File: src/rtl/queue_enq_arbiter.sv
// Round-robin arbiter sharing the byte-queue enqueue port between two deserializer channels.
// Optional ARB_FIXED_PRIO_EN: channel A always wins contention and the round-robin pointer is frozen.
//
// state  | meaning
// IDLE   | sample valids and queue occupancy, grant a channel or stall
// ISSUE  | enq/ack pulse for the granted byte, advance pointer, load settle timer
// SETTLE | wait SETTLE_CYCLES for len_in to reflect the new byte
module queue_enq_arbiter #(
  parameter int QUEUE_DEPTH   = 8,
  parameter int SETTLE_CYCLES = 2
) (
  input  logic       clock_1M,
  input  logic       reset,
  input  logic [7:0] data_a_in,
  input  logic       valid_a_in,
  output logic       ack_a_out,
  input  logic [7:0] data_b_in,
  input  logic       valid_b_in,
  output logic       ack_b_out,
  input  logic [3:0] len_in,
  output logic       enq_out,
  output logic [7:0] enq_data_out,
  output logic [1:0] grant_out,
  output logic       stall_out
);

  typedef enum logic [1:0] {
    IDLE   = 2'd0,
    ISSUE  = 2'd1,
    SETTLE = 2'd2
  } state_t;

  localparam logic [4:0] DEPTH_LIM = 5'(QUEUE_DEPTH);
  localparam logic [3:0] SETTLE_LD = 4'(SETTLE_CYCLES);

  state_t     state, state_nxt;
  logic       ptr_b, ptr_b_nxt;
  logic [3:0] settle_cnt, settle_cnt_nxt;
  logic       ack_a_nxt, ack_b_nxt, enq_nxt, stall_nxt;
  logic [7:0] enq_data_nxt;
  logic [1:0] grant_nxt;
  logic       full, pick_a, pick_b;

  assign full = ({1'b0, len_in} >= DEPTH_LIM);

`ifdef ARB_FIXED_PRIO_EN
  assign pick_a = valid_a_in;
  assign pick_b = valid_b_in & ~valid_a_in;
`else
  assign pick_a = valid_a_in & (~valid_b_in | ~ptr_b);
  assign pick_b = valid_b_in & (~valid_a_in | ptr_b);
`endif

  always_ff @(posedge clock_1M or posedge reset) begin
    if (reset) begin
      state        <= IDLE;
      ptr_b        <= 1'b0;
      settle_cnt   <= 4'd0;
      ack_a_out    <= 1'b0;
      ack_b_out    <= 1'b0;
      enq_out      <= 1'b0;
      enq_data_out <= 8'h00;
      grant_out    <= 2'b00;
      stall_out    <= 1'b0;
    end else begin
      state        <= state_nxt;
      ptr_b        <= ptr_b_nxt;
      settle_cnt   <= settle_cnt_nxt;
      ack_a_out    <= ack_a_nxt;
      ack_b_out    <= ack_b_nxt;
      enq_out      <= enq_nxt;
      enq_data_out <= enq_data_nxt;
      grant_out    <= grant_nxt;
      stall_out    <= stall_nxt;
    end
  end

  // enq/ack are registered on the grant edge so they are high for exactly the ISSUE cycle
  always_comb begin
    state_nxt      = state;
    ptr_b_nxt      = ptr_b;
    settle_cnt_nxt = settle_cnt;
    ack_a_nxt      = 1'b0;
    ack_b_nxt      = 1'b0;
    enq_nxt        = 1'b0;
    stall_nxt      = 1'b0;
    enq_data_nxt   = enq_data_out;
    grant_nxt      = grant_out;
    case (state)
      IDLE: begin
        stall_nxt = full & (valid_a_in | valid_b_in);
        if (!full) begin
          if (pick_a) begin
            grant_nxt    = 2'b01;
            enq_data_nxt = data_a_in;
            enq_nxt      = 1'b1;
            ack_a_nxt    = 1'b1;
            state_nxt    = ISSUE;
          end else if (pick_b) begin
            grant_nxt    = 2'b10;
            enq_data_nxt = data_b_in;
            enq_nxt      = 1'b1;
            ack_b_nxt    = 1'b1;
            state_nxt    = ISSUE;
          end
        end
      end
      ISSUE: begin
`ifndef ARB_FIXED_PRIO_EN
        ptr_b_nxt = grant_out[0];
`endif
        settle_cnt_nxt = SETTLE_LD;
        state_nxt      = SETTLE;
      end
      SETTLE: begin
        if (settle_cnt <= 4'd1) begin
          settle_cnt_nxt = 4'd0;
          state_nxt      = IDLE;
        end else begin
          settle_cnt_nxt = settle_cnt - 4'd1;
        end
      end
      default: state_nxt = IDLE;
    endcase
  end

endmodule

File: config.mk
export PLATFORM = ihp-sg13g2
export DESIGN_NAME = queue_enq_arbiter
export DESIGN_NICKNAME = d
export VERILOG_FILES = /design/src/rtl/queue_enq_arbiter.sv
export SDC_FILE = /design/constraint.sdc
export NUM_CORES = 1
export LEC_CHECK = 0
export ABC_AREA = 1
export BUFFER_PORTS_ARGS = -buffer_cell sg13g2_buf_4
export CAP_MARGIN = 20
export CORE_MARGIN = 17
export CORE_UTILIZATION = 45
export CTS_BUF_LIST = sg13g2_buf_16
export DETAILED_ROUTE_END_ITERATION = 12
export GPL_ROUTABILITY_DRIVEN = 0
export PLACE_DENSITY = 0.78
export SYNTH_ARGS = -nofsm -noshare
export SYNTH_HDL_FRONTEND = slang
export SYNTH_SLANG_ARGS = --single-unit
File: constraint.sdc
create_clock -name clock_1M -period 0.8 [get_ports clock_1M]
set_input_delay 0.16 -clock clock_1M [delete_from_list [all_inputs] [get_ports clock_1M]]
set_output_delay 0.16 -clock clock_1M [all_outputs]
set_load 0.02 [all_outputs]
==> out/qor.csv, run 1 <==
stage;metric;value;unit
sta;layout_min_cycle_time;838;ps
place;placed_area;2400;um2
sta;fin_crit_sh;105;%
detailed_routing;drc;0;
worst_setup_path;required;810;ps
sta;setup_viol;10;
clock_network;clk_pin_slew;20;ps
run;cap_violations;0;
pwr;p_seq_share;45.2;%
worst_setup_path;crit_path_max_incr_delay;190;ps
place;dp.cells;159;
synthesis;synth_seq_cells;21;
worst_setup_path;critPathSlowestCell;dfrbpq_2;
worst_setup_path;crit_family;simple AND/OR/NAND/NOR gates;
sta;max_freq;1.19;GHz
floorplanning;n_tap_cell;0;
pwr;p_comb_share;28.3;%
floorplanning;die_h;98.3;um
worst_setup_path;path_max_fanout;5;
layout;nets;196;
detailed_routing;vias;927;
pwr;p_leak;97.9;nW
worst_setup_path;crit_top_cell;nand2_2;
min_path;hold_path.class;in2reg;
global_routing;grt_max_degree;9;
sta;rsz0062_at_grt;true;
synthesis;syn_nets;140;
place;numPortBuffers;34;
layout;syn_to_final_growth;47.9;%
worst_setup_path;crit_arrival;850;ps
sta;tightest_slew;153;ps
clock_network;root_buffer;buf_16;
sta;slew_headroom;93.9;%
layout;drive_above_1_share;43.4;%
sta;slew_viol_final;0;
worst_setup_path;crit_buf_inv;3;
pwr;switching_power;1.19;mW
synthesis;yosysWarnings;1;
pwr;p_int;3.55;mW
synthesis;netlist_area;1860;um2
synthesis;ys_types;17;
clock_network;cts.sinks;21;
global_routing;track_usage;5.94;%
layout;stdcell_area;2750;um2
detailed_routing;dr.pass1.iters;4;
synthesis;synth_cells;116;
floorplanning;rows;16;
pwr;ir_drop;13.0;mV
floorplanning;start_util;48.2;%
worst_setup_path;path_cells;inv_2 -> nand2_2 -> nor3_2 -> buf_2 -> buf_8 -> nand2_2 -> o21ai_1;
clock_network;htreeDepth;2;
clock_network;cts_buffers;5;
layout;antennaDiodeCount;0;
floorplanning;die_area;9670;um2
detailed_routing;wirelength;3940;um
synthesis;syn_avg_cell_area;16.0;um2
global_routing;grt_pass1_vias;924;
sta;final_hold_viol_count;0;
clock_network;clock_path_buffers;2;
pwr;clkPwrFrac;26.5;%
pwr;total_power;4.74;mW
pwr;switching_share;25.1;%
outcome;status;finished, violations left;
worst_setup_path;startpoint_type;flip-flop;
floorplanning;fp.dieW;98.3;um
detailed_routing;drt_iter0_drc;58;
layout;instances_no_fill;173;
pwr;power_density;1720;nW/um2
clock_network;cts_tree;done;
worst_setup_path;end_kind;flip-flop;
place;hpwl;2880;um
sta;fin_ws;-38.4;ps
floorplanning;core_region_area;3860;um2
global_routing;overflow;0;
floorplanning;num_io_pins;38;
sta;setup_tns;-254;ps
layout;final_util;71.3;%
global_routing;antenna_found_initial;0;
synthesis;synth-seq-area-share;55.3;%
sta;skew;1.90;ps
global_routing;grt_first_pass_wirelength;5970;um
detailed_routing;antenna_left;0;
sta;drv_fanout;0;
clock_network;clock_latency;130;ps
outcome;violations;negative setup slack;
detailed_routing;vias_per_cell;5.36;
worst_setup_path;path_class;reg2reg;
detailed_routing;wl_per_cell;22.8;um
-- per-stage QoR --
stage | setup slack, ps | hold slack (ps)
after detailed placement | -17.6 | 291
after global routing | -80.0 | 178
after floorplan | 55.9 | 219
final | -38.4 | 179
after CTS | 4.71 | 171
after global placement | -12.1 | 274
-- power by group through the flow --
stage	registers, mW	clock network (mW)	logic [mW]
3_3_place_gp	2.12	0	1.16
6_report	2.14	1.25	1.34
2_1_floorplan	2.25	0	0.528
3_5_place_dp	2.14	0	1.20
5_1_grt	2.18	1.32	1.48
4_1_cts	2.13	1.26	1.21
-- path summary, 6_finish.rpt --
path	slack, ps	depth (start not counted)	endpoint	start
worst max-delay path	-40	7	grant_out[1]	state[0]
worst min-delay path	180	2	enq_out	len_in[3]
worst max register to register	-40	7	grant_out[1]	state[0]
worst min register to register	290	2	enq_data_out[1]	enq_data_out[1]
max in group asynchronous	320	3	ptr_b	reset
min in group asynchronous	310	2	enq_data_out[4]	reset
-- worst reg2reg max path, stage delays in order, from the launching register on --
cell,delay (ps)
dfrbpq_2,190
inv_2,40
nand2_2,60
nor3_2,140
buf_2,120
buf_8,80
nand2_2,40
o21ai_1,40
-- per-layer routing --
| layer | share of wire (%) | vias to the layer above | track usage [%] | routed length (um) |
|---|---|---|---|---|
| Metal1 | - | 489 | - | - |
| Metal2 | 53 | 414 | 15.2 | 2090 |
| Metal3 | 43 | 24 | 9.05 | 1690 |
| Metal4 | 4.3 | 0 | 0.258 | 168 |
| Metal5 | 0 | - | 0 | 0 |
-- sequential cells by signal, indices dropped and copies added (netlist names) --
name          count
settle_cnt        4
state             2
grant_out         2
ack_a_out         1
stall_out         1
ptr_b             1
enq_out           1
enq_data_out      8
ack_b_out         1
-- layout by cell type, fill, tap and decap left out, types with 6 or more instances in the layout --
cell type / Yosys / routed
nand3_1: 9 / 9
buf_2: 0 / 7
buf_1: 0 / 6
dfrbpq_1: 21 / 19
nand2_1: 38 / 33
inv_1: 11 / 13
buf_4: 0 / 35
nor2_1: 7 / 6
nand2_2: 12 / 17
-- logic make-up (layout without fill, tap and decap cells) --
kind of cell	count (synthesis)	in the layout	synth area share, %
simple gates	71	71	32.1
xor+xnor	2	2	1.56
buf+inv	15	72	7.70
flops	21	21	55.3
compound gates	7	7	3.41
-- Yosys cell counts --
cell      count  area (um2)
nor3_1        2        18.1
xor2_1        1        14.5
buf_16        1        45.4
inv_2         2        14.5
nand2_1      38         276
nor2_2        1        10.9
xnor2_1       1        14.5
buf_8         1        23.6
nand3_1       9        81.6
o21ai_1       5        45.4
nor2_1        7        50.8
and3_1        1        12.7
nor3_2        1        16.3
nand2_2      12         131
a21oi_1       2        18.1
dfrbpq_1     21        1030
inv_1        11        59.9
-- layout make-up --
class | count | area, um2
clock inverters | 3 | 16.3
inverters | 13 | 79.8
multi-input cells | 80 | 711
clock buffers | 5 | 227
flip-flops and latches | 21 | 1030
repair buffers | 51 | 686
fillers | 165 | 1110
-- timing repair --
action / 4_1_cts / 5_1_grt
hold buffers: 0 / 0
endpoints found under the setup margin: 1 / 12
resized for setup: 1 / 15
setup buffers: 0 / 6
pin swaps: 0 / 4
No activity file was read; power rests on OpenSTA's default activity.
==> run 2: changes to the inputs <==
- CORE_AREA: unset -> 17 17 80 83
- CORE_MARGIN: 17 -> unset
- CORE_UTILIZATION: 45 -> unset
- DIE_AREA: unset -> 0 0 97 100
- PLACE_DENSITY: 0.78 -> 0.79
- SLEW_MARGIN: unset -> 10
- clock period: 0.8 -> 0.85 ns (I/O delays scaled with it)
==> run 2 against run 1 <==
  * The run now ends clean
  * Combinational power decreased by 4%
  * Critical path depth did not move
  * Design area grew 0.40%
  * Clock-buffer cell count unchanged
  * Sequential share of layout area decreased by 0.15 points
  * Via count fell by 3.7%
  * Critical path type unchanged
==> out/qor.csv, run 2 (synthesized netlist as in run 1, its figures left out) <==
stage;metric;value;unit;change
detailed_routing;wl_per_cell;21.4;um;was 22.8 um
layout;multi_input_area;729;um2;was 711 um2
min_path;hold_path.startpoint;len_in[3];;unchanged
pwr;switching_power;1.12;mW;was 1.19 mW
floorplanning;num_io_pins;38;;unchanged
global_routing;grt_first_pass_wirelength;5720;um;was 5970 um
clock_network;ctsHoldBuffers;0;;unchanged
layout;stdcell_area;2760;um2;was 2750 um2
layout;syn_to_final_growth;48.4;%;was 47.9%
sta;fin_ws;22.8;ps;was -38.4 ps
layout;largest_register_ff_count;8;;unchanged
global_routing;grt_max_degree;9;;unchanged
worst_setup_path;reg2reg_to;enq_data_out[2];;was grant_out[1]
worst_setup_path;startpoint_type;flip-flop;;unchanged
sta;skew;2.06;ps;was 1.90 ps
clock_network;cts_tree;done;;unchanged
global_routing;overflow;0;;unchanged
sta;final_hold_viol_count;0;;unchanged
pwr;p_int;3.35;mW;was 3.55 mW
layout;antennaDiodeCount;0;;unchanged
pwr;total_power;4.47;mW;was 4.74 mW
floorplanning;core_region_area;3770;um2;was 3860 um2
sta;layout_min_cycle_time;827;ps;was 838 ps
pwr;clkPwrFrac;26.4;%;was 26.5%
sta;slew_viol_final;0;;unchanged
layout;nets;197;;was 196
sta;fin_crit_sh;97.3;%;was 105%
sta;max_freq;1.21;GHz;was 1.19 GHz
layout;final_common_cell;buf_4;;unchanged
layout;register_area;1030;um2;unchanged
pwr;power_density;1620;nW/um2;was 1720 nW/um2
clock_network;root_buffer;buf_16;;unchanged
pwr;p_seq_share;45.1;%;was 45.2%
pwr;switching_share;25.2;%;was 25.1%
min_path;min_path_cells;2;;unchanged
sta;drv_fanout;0;;unchanged
sta;setup_viol;0;;was 10
layout;mostFrequentLayoutCells;34 x buf_4, 27 x nand2_1, 23 x nand2_2;;was 35 x buf_4, 33 x nand2_1, 19 x dfrbpq_1
clock_network;cts.sinks;21;;unchanged
layout;top_register;enq_data_out;;unchanged
sta;setup_tns;0;ps;was -254 ps
place;placed_area;2380;um2;was 2400 um2
layout;fillers;162;;was 165
run;cap_violations;0;;unchanged
global_routing;track_usage;5.61;%;was 5.94%
clock_network;clock_path_buffers;2;;unchanged
pwr;ir_drop;17.9;mV;was 13.0 mV
min_path;hold_path.class;in2reg;;unchanged
worst_setup_path;crit_arrival;840;ps;was 850 ps
global_routing;antenna_found_initial;0;;unchanged
layout;drive_above_1_share;44.3;%;was 43.4%
sta;rsz0062_at_grt;true;;unchanged
sta;tightest_slew;209;ps;was 153 ps
clock_network;clk_pin_slew;20;ps;about the same
detailed_routing;antenna_left;0;;unchanged
worst_setup_path;r2r-start;state[0];;unchanged
clock_network;htreeDepth;2;;unchanged
worst_setup_path;required;870;ps;was 810 ps
clock_network;cts_buffers;5;;unchanged
pwr;p_leak;91.0;nW;was 97.9 nW
place;numPortBuffers;34;;unchanged
layout;final_util;73.2;%;was 71.3%
detailed_routing;drt_iter0_drc;33;;was 58
floorplanning;die_area;9700;um2;was 9670 um2
worst_setup_path;path_max_fanout;6;;was 5
min_path;hold_end;enq_out;;unchanged
detailed_routing;drc;0;;unchanged
worst_setup_path;path_class;reg2reg;;unchanged
global_routing;grt_pass1_vias;923;;was 924
outcome;status;completed;;was finished, violations left
place;hpwl;2820;um;was 2880 um
worst_setup_path;rr_worst_depth;7;;unchanged
detailed_routing;dr.pass1.iters;4;;unchanged
clock_network;clock_latency;130;ps;about the same
layout;reg.largest.list;enq_data_out x8, settle_cnt x4;;unchanged
floorplanning;die_h;100;um;was 98.3 um
detailed_routing;vias_per_cell;5.13;;was 5.36
floorplanning;start_util;49.3;%;was 48.2%
detailed_routing;wirelength;3730;um;was 3940 um
place;dpl_worst_slack;21.4;ps;was -17.6 ps
sta;slew_headroom;91.6;%;was 93.9%
floorplanning;fp.dieW;97;um;was 98.3 um
floorplanning;rows;16;;unchanged
detailed_routing;vias;893;;was 927
worst_setup_path;end_kind;flip-flop;;unchanged
pwr;p_comb_share;28.6;%;was 28.3%
floorplanning;n_tap_cell;0;;unchanged
worst_setup_path;reg2reg_slack;20;ps;was -40 ps
## run 2: how the worst max path moves through the flow
| stage | slack [ps] | to | depth (start not counted) | start |
|---|---|---|---|---|
| after global placement | 30 | enq_data_out[7] | 6 | valid_a_in |
| after detailed placement | 20 | enq_data_out[2] | 6 | valid_a_in |
| after floorplan | 110 | enq_data_out[6] | 6 | state[0] |
| after CTS | 0.08 | enq_data_out[2] | 6 | state[0] |
| final | 20 | enq_data_out[2] | 7 | state[0] |
| after global routing | -50 | enq_data_out[3] | 7 | state[0] |
## run 2: cell type report
class                      instances  area share (%)
clock buffer                       5            8.21
clock inverter                     3           0.591
inverter                          13            3.28
multi-input combinational         80            26.4
sequential                        21            37.4
timing repair buffer              52            24.2
## run 2: repair_timing
item                                    4_1_cts  5_1_grt
setup buffers                                 0        8
gates resized for setup                       0       23
endpoints found under the setup margin        0       14
## run 2: power by group through the flow
stage / clock, mW / combinational (mW) / sequential (mW)
3_3_place_gp: 0 / 1.09 / 2.00
2_1_floorplan: 0 / 0.497 / 2.12
5_1_grt: 1.23 / 1.41 / 2.05
3_5_place_dp: 0 / 1.12 / 2.01
4_1_cts: 1.19 / 1.14 / 2.00
6_report: 1.18 / 1.28 / 2.01
## run 2: stage by stage
stage | cells | hold WS (ps)
floorplan | 116 | 229
global placement | 158 | 275
detailed placement | 158 | 283
CTS | 166 | 188
global route | 174 | 188
finish | 174 | 193
## run 2: critical path: stages (launching register included)
cell and delay [ps]:
dfrbpq_2 190, inv_4 30, nand2_2 60, nor3_2 150
buf_2 120, buf_8 80, nand2_2 50, nand2_2 40
## run 2: layer usage
layer	vias to the layer above	share of wire, %	track usage, %	routed length, um
Metal2	385	55	14.4	2050
Metal5	-	0	0	0
Metal1	493	-	-	-
Metal4	0	1.8	0	66
Metal3	15	43	8.81	1610
